**config.mk**
```make
export PLATFORM = asap7
export DESIGN_NAME = ledwalker_multi
export DESIGN_NICKNAME = d
export VERILOG_FILES = /design/src/rtl/ledwalker_pkg.sv /design/src/rtl/ledwalker_strobe.sv /design/src/rtl/ledwalker_multi.sv
export SDC_FILE = /design/constraint.sdc
export NUM_CORES = 1
export LEC_CHECK = 0
export CAP_MARGIN = 20
export CORE_UTILIZATION = 30
export CORNER = TC
export CTS_BUF_LIST = BUFx16f_ASAP7_75t_R
export DETAILED_ROUTE_END_ITERATION = 8
export DONT_BUFFER_PORTS = 1
export HOLD_SLACK_MARGIN = 15.0
export SLEW_MARGIN = 20
export SYNTH_ARGS = -nofsm -noshare
export SYNTH_HDL_FRONTEND = slang
export SYNTH_HIERARCHICAL = 1
export SYNTH_MINIMUM_KEEP_SIZE = 0
export SYNTH_SLANG_ARGS = --single-unit
```
**constraint.sdc**
```tcl
# times in ps, capacitances in fF
create_clock -name i_clk -period 350 [get_ports i_clk]
set_input_delay 52.5 -clock i_clk [delete_from_list [all_inputs] [get_ports i_clk]]
set_output_delay 52.5 -clock i_clk [all_outputs]
set_load 3 [all_outputs]
```
**src/rtl/ledwalker_pkg.sv**
```systemverilog
// Shared walk-mode and direction encodings for the LED walker.
// Imported by ledwalker_strobe and ledwalker_multi.
package ledwalker_pkg;

  typedef enum logic [1:0] {
    MODE_BOUNCE = 2'd0,
    MODE_ROT_L  = 2'd1,
    MODE_ROT_R  = 2'd2,
    MODE_HOLD   = 2'd3
  } mode_t;

  typedef enum logic {
    DIR_UP   = 1'b0,
    DIR_DOWN = 1'b1
  } dir_t;

endpackage

```
**src/rtl/ledwalker_strobe.sv**
```systemverilog
// Free-running down counter that emits a registered one-cycle strobe
// every STEP_CLOCKS cycles; reusable timebase for board-level blocks.
module ledwalker_strobe #(
  parameter int STEP_CLOCKS = 4
) (
  input  logic i_clk,
  input  logic i_reset,
  output logic o_stb
);

  localparam int CW = $clog2(STEP_CLOCKS);
  localparam logic [CW-1:0] CNT_MAX = CW'(STEP_CLOCKS - 1);

  logic [CW-1:0] cnt;

  always_ff @(posedge i_clk or posedge i_reset) begin
    if (i_reset) begin
      cnt   <= CNT_MAX;
      o_stb <= 1'b0;
    end else begin
      o_stb <= (cnt == '0);
      cnt   <= (cnt == '0) ? CNT_MAX : cnt - 1'b1;
    end
  end

`ifdef LEDWALKER_FORMAL_EN
  a_cnt_range: assert property (
    @(posedge i_clk) disable iff (i_reset)
    cnt <= CNT_MAX);

  a_stb_src: assert property (
    @(posedge i_clk) disable iff (i_reset)
    o_stb |-> ($past(cnt) == '0));
`endif

endmodule

```
**src/rtl/ledwalker_multi.sv**
```systemverilog
// Multi-mode one-hot LED walker (bounce / rotate left / rotate right / hold).
// Define LEDWALKER_FORMAL_EN to compile in the checking properties.
module ledwalker_multi
  import ledwalker_pkg::*;
#(
  parameter int NLEDS       = 8,
  parameter int CLK_RATE_HZ = 12_000_000,
  parameter int STEP_HZ     = 1
) (
  input  logic             i_clk,
  input  logic             i_reset,
  input  logic             i_mode_stb,
  input  logic [1:0]       i_mode,
  output logic [NLEDS-1:0] o_led,
  output logic             o_step,
  output logic [1:0]       o_mode
);

  localparam int STEP_CLOCKS = CLK_RATE_HZ / STEP_HZ;
  localparam int PW = $clog2(NLEDS);
  localparam logic [PW-1:0] POS_MAX = PW'(NLEDS - 1);
  localparam logic [NLEDS-1:0] LED_ONE = NLEDS'(1);

  logic stb;

  ledwalker_strobe #(
    .STEP_CLOCKS (STEP_CLOCKS)
  ) u_strobe (
    .i_clk   (i_clk),
    .i_reset (i_reset),
    .o_stb   (stb)
  );

  mode_t         mode_q;
  mode_t         pend_q;
  mode_t         mode_eff;
  logic          pend_vld;
  logic [PW-1:0] pos_q;
  logic [PW-1:0] pos_d;
  dir_t          dir_q;
  dir_t          dir_d;

  // A pending request takes effect on the very step that consumes it.
  assign mode_eff = (stb && pend_vld) ? pend_q : mode_q;
  assign o_mode   = mode_q;

  always_ff @(posedge i_clk or posedge i_reset) begin
    if (i_reset) begin
      mode_q   <= MODE_BOUNCE;
      pend_q   <= MODE_BOUNCE;
      pend_vld <= 1'b0;
    end else begin
      if (stb)
        mode_q <= mode_eff;
      if (i_mode_stb) begin
        pend_q   <= mode_t'(i_mode);
        pend_vld <= 1'b1;
      end else if (stb) begin
        pend_vld <= 1'b0;
      end
    end
  end

  always_comb begin
    pos_d = pos_q;
    dir_d = dir_q;
    if (stb) begin
      unique case (mode_eff)
        MODE_BOUNCE: begin
          if (pos_q == POS_MAX) begin
            pos_d = pos_q - 1'b1;
            dir_d = DIR_DOWN;
          end else if (pos_q == '0) begin
            pos_d = pos_q + 1'b1;
            dir_d = DIR_UP;
          end else if (dir_q == DIR_UP) begin
            pos_d = pos_q + 1'b1;
          end else begin
            pos_d = pos_q - 1'b1;
          end
        end
        MODE_ROT_L: begin
          pos_d = (pos_q == POS_MAX) ? '0 : pos_q + 1'b1;
          dir_d = DIR_UP;
        end
        MODE_ROT_R: begin
          pos_d = (pos_q == '0) ? POS_MAX : pos_q - 1'b1;
          dir_d = DIR_DOWN;
        end
        MODE_HOLD: begin
          pos_d = pos_q;
          dir_d = dir_q;
        end
      endcase
    end
  end

  // LEDs decode the next position so they land with o_step.
  always_ff @(posedge i_clk or posedge i_reset) begin
    if (i_reset) begin
      pos_q  <= '0;
      dir_q  <= DIR_UP;
      o_led  <= LED_ONE;
      o_step <= 1'b0;
    end else begin
      pos_q  <= pos_d;
      dir_q  <= dir_d;
      o_led  <= LED_ONE << pos_d;
      o_step <= stb;
    end
  end

`ifdef LEDWALKER_FORMAL_EN
  int unsigned gap;
  logic        seen;

  always_ff @(posedge i_clk or posedge i_reset) begin
    if (i_reset) begin
      gap  <= 0;
      seen <= 1'b0;
    end else if (o_step) begin
      gap  <= 1;
      seen <= 1'b1;
    end else begin
      gap <= gap + 1;
    end
  end

  a_onehot: assert property (
    @(posedge i_clk) disable iff (i_reset)
    $onehot(o_led));

  a_pos_range: assert property (
    @(posedge i_clk) disable iff (i_reset)
    pos_q <= POS_MAX);

  a_no_skip: assert property (
    @(posedge i_clk) disable iff (i_reset)
    (o_step && mode_q == MODE_BOUNCE &&
     $past(mode_q) == MODE_BOUNCE) |->
    (o_led == ($past(o_led) << 1) ||
     o_led == ($past(o_led) >> 1)));

  a_step_gap: assert property (
    @(posedge i_clk) disable iff (i_reset)
    (o_step && seen) |-> gap == STEP_CLOCKS);
`endif

endmodule

```
**asap7_excerpts/config.mk**
```make
# Excerpt of asap7/config.mk
# A value set with ?= is a default, which the design's own settings replace.
export DONT_USE_CELLS          = *x1p*_ASAP7* *xp*_ASAP7*
export DONT_USE_CELLS          += SDF* ICG*
export IO_PLACER_H             ?= M4
export IO_PLACER_V             ?= M5
export PLACE_DENSITY ?= 0.60
export MIN_ROUTING_LAYER       ?= M2
export MIN_CLK_ROUTING_LAYER   ?= M4
export MAX_ROUTING_LAYER       ?= M7
```
**asap7_excerpts/tech.lef**
```lef
# Excerpt of asap7/lef/asap7_tech_1x_201209.lef
LAYER M2
  TYPE ROUTING ;
  DIRECTION HORIZONTAL ;
  WIDTH 0.018 ;
  PITCH 0.045 0.036 ;
END M2
LAYER M3
  TYPE ROUTING ;
  DIRECTION VERTICAL ;
  PITCH 0.036 ;
  WIDTH 0.018 ;
END M3
LAYER M4
  TYPE ROUTING ;
  DIRECTION HORIZONTAL ;
  PITCH 0.048 ;
  WIDTH 0.024 ;
END M4
LAYER M5
  TYPE ROUTING ;
  DIRECTION VERTICAL ;
  PITCH 0.048 ;
  WIDTH 0.024 ;
END M5
LAYER M6
  TYPE ROUTING ;
  DIRECTION HORIZONTAL ;
  PITCH 0.064 ;
  WIDTH 0.032 ;
END M6
LAYER M7
  TYPE ROUTING ;
  DIRECTION VERTICAL ;
  PITCH 0.064 ;
  WIDTH 0.032 ;
  TYPE ROUTING ;
  DIRECTION VERTICAL ;
END M7
# Excerpt of asap7/lef/asap7sc7p5t_28_R_1x_220121a.lef
SITE asap7sc7p5t
  CLASS CORE ;
  SIZE 0.054 BY 0.270 ;
END asap7sc7p5t
```
**asap7_excerpts/setRC.tcl**
```tcl
# Excerpt of asap7/setRC.tcl
# Resistance in kohm and capacitance in fF, per um of wire. Final timing uses extracted values instead.
set_layer_rc -layer M2 -resistance 4.62311E-02 -capacitance 1.84542E-01
set_layer_rc -layer M3 -resistance 3.63251E-02 -capacitance 1.53955E-01
set_layer_rc -layer M4 -resistance 2.03083E-02 -capacitance 1.89434E-01
set_layer_rc -layer M5 -resistance 1.93005E-02 -capacitance 1.71593E-01
set_layer_rc -layer M6 -resistance 1.18619E-02 -capacitance 1.76146E-01
set_layer_rc -layer M7 -resistance 1.25311E-02 -capacitance 1.47030E-01
set_wire_rc -signal -resistance 3.23151E-02 -capacitance 1.73323E-01
set_wire_rc -clock -resistance 5.13971E-02 -capacitance 1.44549E-01
```
**asap7_excerpts/cells.lib**
```liberty
/* An excerpt, not the whole library; the values are those that the flow read. Cells: for some kinds
   of gate, the type with the most instances after synthesis of run 1. It also covers part of the
   worst setup path after layout of run 1. Some of that path's arcs have their delay table, in full.
   Further tables are examples, with their first few index points only. All files have the units and
   conditions of the first. Other cells, attributes and tables are omitted. */
/* asap7/lib/NLDM/asap7sc7p5t_INVBUF_RVT_TT_nldm_220122.lib.gz */
library (asap7sc7p5t_INVBUF_RVT_TT_nldm_211120) {
  delay_model : table_lookup;
  capacitive_load_unit (1,ff);
  leakage_power_unit : "1pW";
  time_unit : "1ps";
  voltage_unit : "1V";
  input_threshold_pct_fall : 50;
  input_threshold_pct_rise : 50;
  nom_temperature : 25;
  nom_voltage : 0.7;
  output_threshold_pct_fall : 50;
  output_threshold_pct_rise : 50;
  slew_lower_threshold_pct_fall : 10;
  slew_lower_threshold_pct_rise : 10;
  slew_upper_threshold_pct_fall : 90;
  slew_upper_threshold_pct_rise : 90;
  operating_conditions (PVT_0P7V_25C) {
    process : 1;
    temperature : 25;
    voltage : 0.7;
  }
  lu_table_template (delay_template_7x7_x1) {
    variable_1 : input_net_transition;
    variable_2 : total_output_net_capacitance;
  }
  cell (INVx1_ASAP7_75t_R) {
    area : 0.04374;
    leakage_power () {
      value : 51.1588;
    }
    pin (Y) {
      direction : output;
      function : "!A";
      max_capacitance : 46.08;
    }
    pin (A) {
      direction : input;
      capacitance : 0.619928;
    }
  }
  cell (INVx8_ASAP7_75t_R) {
    area : 0.1458;
    pin (Y) {
      direction : output;
      function : "!A";
      max_capacitance : 368.64;
      timing () {
        related_pin : "A";
        timing_sense : negative_unate;
        timing_type : combinational;
        cell_fall (delay_template_7x7_x1) {
          index_1 ("5, 10, 20, 40, 80, 160, 320");
          index_2 ("5.76, 11.52, 23.04, 46.08, 92.16, 184.32, 368.64");
          values ( \
            "6.02523, 8.46187, 13.2697, 22.819, 41.8789, 80.0491, 156.379", \
            "7.63751, 10.2272, 15.1179, 24.5528, 43.5797, 81.736, 158.039", \
            "9.94705, 13.3265, 18.5526, 28.0653, 47.0798, 85.258, 161.507", \
            "12.9758, 17.6664, 24.704, 35.2353, 54.2503, 92.396, 168.591", \
            "16.8451, 23.3935, 33.096, 47.3367, 68.9732, 107.041, 183.292", \
            "21.7351, 30.5408, 43.8776, 63.523, 92.5812, 135.423, 211.993", \
            "27.2904, 39.5492, 58.0677, 84.9283, 124.825, 183.462, 270.099" \
          );
        }
      }
    }
    pin (A) {
      direction : input;
      capacitance : 4.61057;
    }
  }
}
/* asap7/lib/NLDM/asap7sc7p5t_OA_RVT_TT_nldm_211120.lib.gz */
library (asap7sc7p5t_OA_RVT_TT_nldm_211120) {
  lu_table_template (delay_template_7x7_x1) {
    variable_1 : input_net_transition;
    variable_2 : total_output_net_capacitance;
  }
  cell (OA21x2_ASAP7_75t_R) {
    area : 0.10206;
    pin (Y) {
      direction : output;
      function : "(A1 * B) + (A2 * B)";
      max_capacitance : 92.16;
      timing () {
        related_pin : "A2";
        timing_sense : positive_unate;
        timing_type : combinational;
        cell_fall (delay_template_7x7_x1) {
          index_1 ("5, 10, 20, 40, 80, 160, 320");
          index_2 ("1.44, 2.88, 5.76, 11.52, 23.04, 46.08, 92.16");
          values ( \
            "23.7496, 27.2029, 32.9431, 43.0255, 62.0723, 99.6304, 174.522", \
            "25.1128, 28.5773, 34.3032, 44.415, 63.4473, 101.005, 175.893", \
            "28.2634, 31.7266, 37.4671, 47.5623, 66.6215, 104.268, 179.098", \
            "34.282, 37.7652, 43.53, 53.5663, 72.6427, 110.264, 185.039", \
            "42.9291, 46.6267, 52.5942, 62.9456, 82.053, 119.585, 194.456", \
            "55.0393, 59.0121, 65.3016, 75.7632, 95.0174, 132.842, 207.39", \
            "71.4792, 75.9554, 82.7653, 93.5677, 112.82, 150.28, 225.441" \
          );
        }
      }
    }
    pin (A1) {
      direction : input;
      capacitance : 0.554684;
    }
    pin (A2) {
      direction : input;
      capacitance : 0.584891;
    }
    pin (B) {
      direction : input;
      capacitance : 0.572654;
    }
  }
}
/* asap7/lib/NLDM/asap7sc7p5t_SEQ_RVT_TT_nldm_220123.lib */
library (asap7sc7p5t_SEQ_RVT_TT_nldm_220123) {
  power_lut_template (passive_power_template_7x1) {
    variable_1 : input_transition_time;
  }
  cell (DFFASRHQNx1_ASAP7_75t_R) {
    area : 0.37908;
    leakage_power () {
      value : 288.555;
    }
    pin (QN) {
      direction : output;
      function : "IQN";
      max_capacitance : 46.08;
    }
    pin (CLK) {
      direction : input;
      capacitance : 0.462899;
      internal_power () {
        when : "(!D * !RESETN * !SETN * !QN)";
        rise_power (passive_power_template_7x1) {
          index_1 ("5, 10");
          values ( \
            "0.267014, 0.264108" \
          );
        }
      }
    }
    pin (D) {
      direction : input;
      capacitance : 0.561679;
    }
    pin (RESETN) {
      direction : input;
      capacitance : 0.73979;
    }
    pin (SETN) {
      direction : input;
      capacitance : 1.07945;
    }
    ff (IQN,IQNN) {
      clear : "!SETN";
      clocked_on : "CLK";
      next_state : "!D";
      preset : "!RESETN";
    }
  }
}
/* asap7/lib/NLDM/asap7sc7p5t_SIMPLE_RVT_TT_nldm_211120.lib.gz */
library (asap7sc7p5t_SIMPLE_RVT_TT_nldm_211120) {
  lu_table_template (delay_template_7x7_x1) {
    variable_1 : input_net_transition;
    variable_2 : total_output_net_capacitance;
  }
  cell (AND2x2_ASAP7_75t_R) {
    area : 0.08748;
    leakage_power () {
      value : 149.786;
    }
    pin (Y) {
      direction : output;
      function : "(A * B)";
      max_capacitance : 92.16;
    }
    pin (A) {
      direction : input;
      capacitance : 0.483326;
    }
    pin (B) {
      direction : input;
      capacitance : 0.526322;
    }
  }
  cell (OR2x6_ASAP7_75t_R) {
    area : 0.17496;
    pin (Y) {
      direction : output;
      function : "(A) + (B)";
      max_capacitance : 184.32;
      timing () {
        related_pin : "B";
        timing_sense : positive_unate;
        timing_type : combinational;
        cell_fall (delay_template_7x7_x1) {
          index_1 ("5, 10, 20, 40, 80, 160, 320");
          index_2 ("2.88, 5.76, 11.52, 23.04, 46.08, 92.16, 184.32");
          values ( \
            "25.7207, 28.5642, 33.1262, 40.7095, 54.1304, 79.7358, 130.35", \
            "27.1127, 29.956, 34.509, 42.0964, 55.5647, 81.1619, 131.799", \
            "29.7347, 32.5773, 37.1415, 44.7348, 58.2069, 83.8319, 134.438", \
            "34.6605, 37.5154, 42.0863, 49.6706, 63.1734, 88.7383, 139.341", \
            "42.1587, 45.1742, 49.9388, 57.7295, 71.3985, 97.0131, 147.596", \
            "52.8095, 56.0374, 61.0964, 69.2232, 83.1168, 108.97, 159.528", \
            "67.5102, 71.0543, 76.633, 85.251, 99.5006, 125.454, 176.113" \
          );
        }
      }
    }
    pin (A) {
      direction : input;
      capacitance : 1.01676;
    }
    pin (B) {
      direction : input;
      capacitance : 1.00292;
    }
  }
  cell (XNOR2x2_ASAP7_75t_R) {
    area : 0.16038;
    leakage_power () {
      value : 236.537;
    }
    pin (Y) {
      direction : output;
      function : "(A * B) + (!A * !B)";
      max_capacitance : 92.16;
    }
    pin (A) {
      direction : input;
      capacitance : 0.972655;
    }
    pin (B) {
      direction : input;
      capacitance : 0.940348;
    }
  }
}
```
# The excerpt's cells in the synthesized netlist of run 1

Cells by type:

| cell type                     | count | total area (µm²) |
|---|---|---|
| DFFASRHQNx1                   | 43    | 16.300 |
| INVx1                         | 21    | 0.919 |
| AND2x2                        | 16    | 1.400 |
| XNOR2x2                       | 15    | 2.406 |
| OA21x2                        | 10    | 1.021 |
| INVx8                         | 2     | 0.292 |
| OR2x6                         | 1     | 0.175 |
| types not in the excerpt (29) | 91    | 10.775 |
| all cells                     | 199   | 33.286 |

# Slew, load and delay along the final worst setup path of run 1

Loads are pin plus wire capacitance. Wire resistance can move a delay away from a plain table lookup.

Kind: reg2reg
Launch clock arrival: 40.0 ps

Arcs:

| cell type   | arc     | edge in and out | input wire delay (ps) | slew at the input (ps) | fanout | output load (fF) | cell delay (ps) | arrival at the output (ps) |
|---|---|---|---|---|---|---|---|---|
| DFFASRHQNx1 | CLK->QN | rise->fall      | 0.0                   | 11.1                   | 1      | 0.63             | 53.7            | 93.7 |
| INVx1       | A->Y    | fall->rise      | 0.0                   | 20.0                   | 4      | 6.73             | 35.9            | 129.6 |
| INVx8       | A->Y    | rise->fall      | 0.5                   | 64.4                   | 6      | 5.05             | 14.5            | 144.6 |
| OA21x2      | A2->Y   | fall->fall      | 0.3                   | 17.1                   | 4      | 3.70             | 32.3            | 177.2 |
| OR2x6       | B->Y    | fall->fall      | 0.1                   | 20.0                   | 4      | 7.13             | 33.3            | 210.7 |
| INVx8       | A->Y    | fall->rise      | 0.8                   | 17.3                   | 4      | 3.62             | 9.3             | 220.8 |
| AO21x1      | A1->Y   | rise->rise      | 0.1                   | 9.4                    | 2      | 2.43             | 25.1            | 246.0 |
| OR3x1       | A->Y    | rise->rise      | 0.2                   | 26.1                   | 5      | 4.21             | 32.9            | 279.1 |
| AND4x2      | A->Y    | rise->rise      | 0.5                   | 41.6                   | 1      | 0.92             | 40.9            | 320.4 |

Arrival time: 320.6 ps
Required time: 371.4 ps
Setup slack: 50.8 ps

==> metrics.md, run 1 <==
| Metric | Value |
|---|---|
| Tot Pwr | `around 300 uW` |
| Die Width | `approximately 13 um` |
| GRT Util Overall | `roughly 4.1%` |
| Die area | `between 150 and 200 sq um` |
| Highest clock rate | `~3300 MHz` |
| Worst Tran Pin Value | `~160 ps` |
| Final Slew Violations | `0` |
| First-pass GRT wire length | `between 800 and 900 um` |
| CTS clk-pin slew, worst paths | `about 11 ps` |
| M3 Routed Length | `around 270 um` |
| Vias/cell | `around 6.0` |
| Clk sink count | `43` |
| Synth cell types | `36` |
| Yosys warns | `33` |
| Setup TNS Final | `0 ps` |
| Area growth, synth to finish | `16.4%` |
| Lkg Pwr | `between 20 and 30 nW` |
| Clk buf depth | `2` |
| Outcome | `finished, final reports clean` |
| H-Tree Depth | `2` |
| Avg Cell Area, Syn | `roughly 0.17 sq um` |
| Wire length per cell | `1.55 um` |
| VDD IR max | `4850 uV` |
| Total gr overflow | `0` |
| Crit start category | `flip-flop` |
| Tmin final | `~300 ps` |
| Via count of the first global-routing pass | `roughly 1.8k` |
| Crit path launch | `u_strobe/o_stb` |
| Final WL | `about 500 um` |
| FFs w/ async S/R, synth | `100%` |
| Post-route ant nets | `0` |
| Crit-path max FO | `6` |
| Core area | `around 110 sq um` |
| Diode count | `0` |
| DRT M2 WL | `around 190 um` |
| Crit. End Element | `flip-flop` |
| HPWL after DPL | `367 um` |
| Final Skew | `between 2 and 3 ps` |
| Worst min path class | `input port to flip-flop` |
| Worst setup path class | `flip-flop to flip-flop` |
| Fillers | `a little over 500` |
| Ratio of cells with drive above 1 in the final layout | `between 30% and 40%` |
| Synth Instances | `approximately 200` |
| Clock Root Buffer | `BUFx16f` |
| R2R Path Start | `u_strobe/o_stb` |
| CTS Buf Count | `5` |
| Port Buf Inserts | `0` |
| Largest net degree at the start of global routing | `26` |
| Post-synthesis sequential area ratio | `between 40% and 50%` |
| Required time of the critical path | `roughly 370 ps` |
| Clock latency on the worst-skew pair | `between 40 and 50 ps` |
| Worst Hold Slack | `around 17 ps` |
| Cell area after synthesis | `roughly 33 sq um` |
| Starting density of the core | `just over 30%` |
| Primary FF master, synth | `DFFASRHQNx1` |
| DRC violations left | `0` |
| Yosys reg bits | `43` |
| Placer Congestion | `~0.52` |
| Core Rows | `38` |
| Worst slew margin | `50.3%` |
| Postcts setup bufs | `0` |
| Vias | `1931` |
| Nets | `252` |
| Hold Violations, Final | `0` |
| DRT Pass-1 Iters | `4` |
| M4 wire length | `28 um` |
| Worst Hold Launch | `i_mode_stb` |
| Die H | `12.5 um` |
| Period utilization | `roughly 85%` |
| Max-cap violations | `0` |
| CTS tree | `done` |
| # setup viols final | `0` |
| # IOs | `16` |
| Initial drt markers | `69` |
| RSZ-0062 raised after global routing | `no` |
| # hold bufs at CTS | `0` |
| Post-CTS sizing | `0` |
| Power Density | `roughly 7600 nW/um^2` |
| Worst EP arrival | `approximately 320 ps` |
-- final timing paths --
check / end / slack, ps / cells after the start
setup / recovery: o_led[0] / 51 / 8
hold / removal: pend_vld / 17 / 1
setup reg to reg: o_led[0] / 51 / 8
hold reg to reg: u_strobe/cnt[0] / 61 / 0
max in group asynchronous: o_led[0] / 250 / 1
min in group asynchronous: u_strobe/cnt[14] / 30 / 2
-- flip-flops by register name, summed over array words and instances, names as in the netlist --
register and count:
pend_vld 1, u_strobe/o_stb 1, pend_q 2, o_led 8, dir_q 1, pos_q 3
u_strobe/cnt 24, o_step 1, o_mode 2
-- kinds of logic (layout without fill, tap and decap cells) --
family / Yosys count / count (layout) / share of synthesized area [%]
other: 2 / 43 / 0.263
flip-flops: 43 / 43 / 49.0
AO/OA/AOI/OAI: 37 / 37 / 12.5
AND/OR/NAND/NOR: 69 / 69 / 22.7
XOR/XNOR: 20 / 20 / 9.68
buffers and inverters: 28 / 36 / 5.87
-- cells in the final DEF (no fill, tap or decap), drive strengths merged --
cell,instances
OR3,3
AOI221,1
DFFASRHQN,43
INV,29
AOI21,4
AO22,2
NAND3,4
AND2,16
OAI22,2
NOR2,5
AO21,11
OR2,2
AOI22,1
AND3,14
AO221,1
NAND2,7
XNOR2,16
AOI211,1
OA211,4
AND5,5
TIEHI,43
OA21,10
BUF,7
XOR2,4
NOR3,1
AND4,12
-- worst max-delay path, cell delays in order (launching register included) --
cell	delay, ps
DFFASRHQNx1	54
INVx1	36
INVx8	14
OA21x2	32
OR2x6	33
INVx8	9
AO21x1	25
OR3x1	33
AND4x2	41
-- synth_stat cells (4+ instances only) --
master | number | area share (%)
XNOR2x2 | 15 | 7.2
OA211x2 | 4 | 1.4
AND4x2 | 8 | 2.8
AND4x1 | 4 | 1.2
NAND2x1 | 7 | 1.8
AOI21x1 | 4 | 1.4
NAND3x1 | 4 | 1.9
DFFASRHQNx1 | 43 | 49
INVx1 | 21 | 2.8
OA21x2 | 10 | 3.1
AND3x1 | 12 | 3.2
NOR2x2 | 4 | 1.8
XOR2x2 | 4 | 1.9
AO21x1 | 11 | 2.9
AND2x2 | 16 | 4.2
-- layer usage --
layer  GRT usage [%]  share of wire, %  up-vias
M2              8.88                38     1119
M1                 -                 -      729
M7                 0                 0        -
M5             0.889               2.4        0
M4              1.35               5.6       17
M3              8.60                53       66
M6                 0                 0        0
-- report_power, final --
part           total (mW)  switching, mW  internal, mW
sequential          0.111        0.00223         0.109
combinational      0.0237         0.0158       0.00783
clock               0.160         0.0591         0.101
total               0.295         0.0772         0.218
-- area by class of cell --
cell class	instances	area [sq um]	share of cell area, %
Sequential cell	43	16.3	42.1
Multi-Input combinational cell	126	14.9	38.6
Tap cell	76	2.22	5.72
Tie cell	43	1.88	4.86
Clock buffer	5	1.60	4.14
Inverter	26	1.43	3.69
Clock inverter	3	0.190	0.489
Timing Repair Buffer	2	0.175	0.452
-- metrics by stage --
stage                     util [%]  area [sq um]  cells  setup WS, ps
final                         36.0          38.7    324          50.8
after global routing          36.0          38.7    324          43.0
after CTS                     36.0          38.7    324          52.7
after detailed placement      34.4          36.9    316          52.5
after global placement        34.4          36.9    316          54.1
after floorplan                  -          35.1    240          62.9
Note: power is estimated with default switching activity, not from simulation.
==> inputs of run 2 (changes only) <==
Settings changed: CORE_UTILIZATION 30 to 41.
==> run 2 against run 1 <==
Net effect:
- sequential cell count unchanged
- first-iteration DRC count is 67% lower
- largest cell class unchanged
- cell count shrank 2.8%
- non-clock buffer count is 1 higher
==> metrics.md, run 2 (synthesis gave the netlist of run 1 again) <==
| Metric | Value |
|---|---|
| Outcome | `finished, final reports clean` |
| Final worst slack | `approximately 42 ps` |
| CTS Buf Count | `5` |
| # IOs | `16` |
| CP Buf/Inv Count | `4` |
| Via count of the first global-routing pass | `about 1.7k` |
| Port Buf Inserts | `0` |
| VDD IR max | `2820 uV` |
| R2R Path Start | `u_strobe/o_stb` |
| Critical R2R Capture | `o_led[3]` |
| Slowest library cell on the worst path | `DFFASRHQNx1` |
| Required time of the critical path | `between 300 and 400 ps` |
| Post-CTS sizing | `0` |
| CTS clk-pin slew, worst paths | `11 ps` |
| Largest net degree at the start of global routing | `26` |
| Worst Hold Launch | `i_mode[0]` |
| Hold endpoint | `pend_q[0]` |
| Final Slew Violations | `0` |
| Worst setup path class | `flip-flop to flip-flop` |
| DRT Pass-1 Iters | `3` |
| GRT Util Overall | `under 10%` |
| Worst slew margin | `51.3%` |
| RSZ-0062 raised after global routing | `no` |
| Highest clock rate | `around 3200 MHz` |
| Area growth, synth to finish | `15.9%` |
| Initial drt markers | `23` |
| Setup TNS Final | `0 ps` |
| First-pass GRT wire length | `roughly 820 um` |
| Number of flip-flops in the largest register | `24` |
| Total gr overflow | `0` |
| H-Tree Depth | `2` |
| Cell Chain, Critical Path | `INVx1 > INVx8 > OA21x2 > OR2x6 > INVx8 > AOI21x1 > XNOR2x1 > INVx4 > AND4x2` |
| Vias | `around 1.9k` |
| Post-route ant nets | `0` |
| Nets | `roughly 250` |
| Clock latency on the worst-skew pair | `41 ps` |
| Core area | `~80 sq um` |
| Lkg Pwr | `between 20 and 30 nW` |
| # setup viols final | `0` |
| Clk sink count | `43` |
| Crit-path max FO | `7` |
| Period utilization | `88.0%` |
| Power Density | `7710 nW/um^2` |
| Wire length per cell | `approximately 1.5 um` |
| DRC violations left | `0` |
| CP peak stage delay | `approximately 54 ps` |
| Clk buf depth | `2` |
| Starting density of the core | `approximately two fifths` |
| Max-cap violations | `0` |
| Largest delay share family, worst path | `buffers and inverters` |
| Top cell by count, worst path | `INVx8` |
| Worst Tran Pin Value | `156 ps` |
| Biggest regs | `u_strobe/cnt x24, o_led x8, pos_q x3` |
| Diode count | `0` |
| Final Skew | `between 2 and 2.5 ps` |
| Worst slack at placement | `roughly 42 ps` |
| Die H | `about 11 um` |
| Crit start category | `flip-flop` |
| CTS tree | `done` |
| Tmin final | `a little over 300 ps` |
| Crit. End Element | `flip-flop` |
| HPWL after DPL | `around 350 um` |
| Core Rows | `33` |
| Postcts setup bufs | `0` |
| R2R cell count | `9` |
| Die Width | `roughly 11 um` |
| Worst min path class | `input port to flip-flop` |
| Ratio of cells with drive above 1 in the final layout | `about a third` |
| Vias/cell | `slightly above 6` |
| Worst EP arrival | `about 330 ps` |
| Hold Violations, Final | `0` |
| Worst reg2reg setup slack | `approximately 42 ps` |
| Final WL | `around 480 um` |
| Hold depth | `1` |
| Largest reg by FF count | `u_strobe/cnt` |
| Die area | `approximately 120 sq um` |
| Clock Root Buffer | `BUFx16f` |
| Most frequent cells in the layout | `DFFASRHQNx1 (43), TIEHIx1 (43), INVx1 (21), AND2x2 (16), XNOR2x2 (15)` |
| Placer Congestion | `0.535` |
## run 2: final cells by class
type	count	area (sq um)
tie cells	43	1.88
inverters	26	1.43
clock inverters	3	0.233
fillers	401	41.3
flip-flops and latches	43	16.3
repair buffers	3	0.248
well taps	66	1.92
multi-input cells	126	14.9
clock buffers	5	1.60
## run 2: power breakdown
group	internal [mW]	leakage [nW]	switching (mW)
registers	0.109	7.63	0.00229
logic	0.00798	18.8	0.0158
clock network	0.102	2.81	0.0598
total	0.219	29.3	0.0778
## run 2: how the worst max path moves through the flow
stage                         startpoint       end  slack (ps)  cells after the start
after floorplan           u_strobe/o_stb  o_led[1]          63                     10
after global placement    u_strobe/o_stb  o_led[3]          45                      7
after detailed placement  u_strobe/o_stb  o_led[3]          42                      9
after CTS                 u_strobe/o_stb  o_led[3]          43                      9
after global routing      u_strobe/o_stb  o_led[3]          32                      9
final                     u_strobe/o_stb  o_led[3]          42                      9
## run 2: through the flow
step / utilization [%] / hold WS [ps] / total power [mW] / instances / cell area (sq um)
after floorplan: - / 54.7 / 0.134 / 240 / 35.1
after global placement: 45.9 / 58.0 / 0.137 / 306 / 36.7
after detailed placement: 45.9 / 59.2 / 0.137 / 306 / 36.7
after CTS: 48.3 / 18.9 / 0.300 / 315 / 38.6
after global routing: 48.3 / 17.7 / 0.306 / 315 / 38.6
final: 48.3 / 19.2 / 0.297 / 315 / 38.6
## run 2: layer usage
| layer | up-vias | wire length [um] | GRT usage [%] | part of all wire [%] |
|---|---|---|---|---|
| M7 | - | 0 | 0 | 0 |
| M6 | 0 | 0 | 0 | 0 |
| M5 | 0 | 15 | 2.09 | 3.1 |
| M4 | 14 | 27 | 1.78 | 5.6 |
| M3 | 59 | 245 | 10.1 | 51 |
| M2 | 1133 | 194 | 11.6 | 40 |
| M1 | 732 | - | - | - |
## run 2: repair_timing
item	4_1_cts	5_1_grt
endpoints found under the hold margin	1	0
endpoints found under the setup margin	0	0
hold buffers	1	0
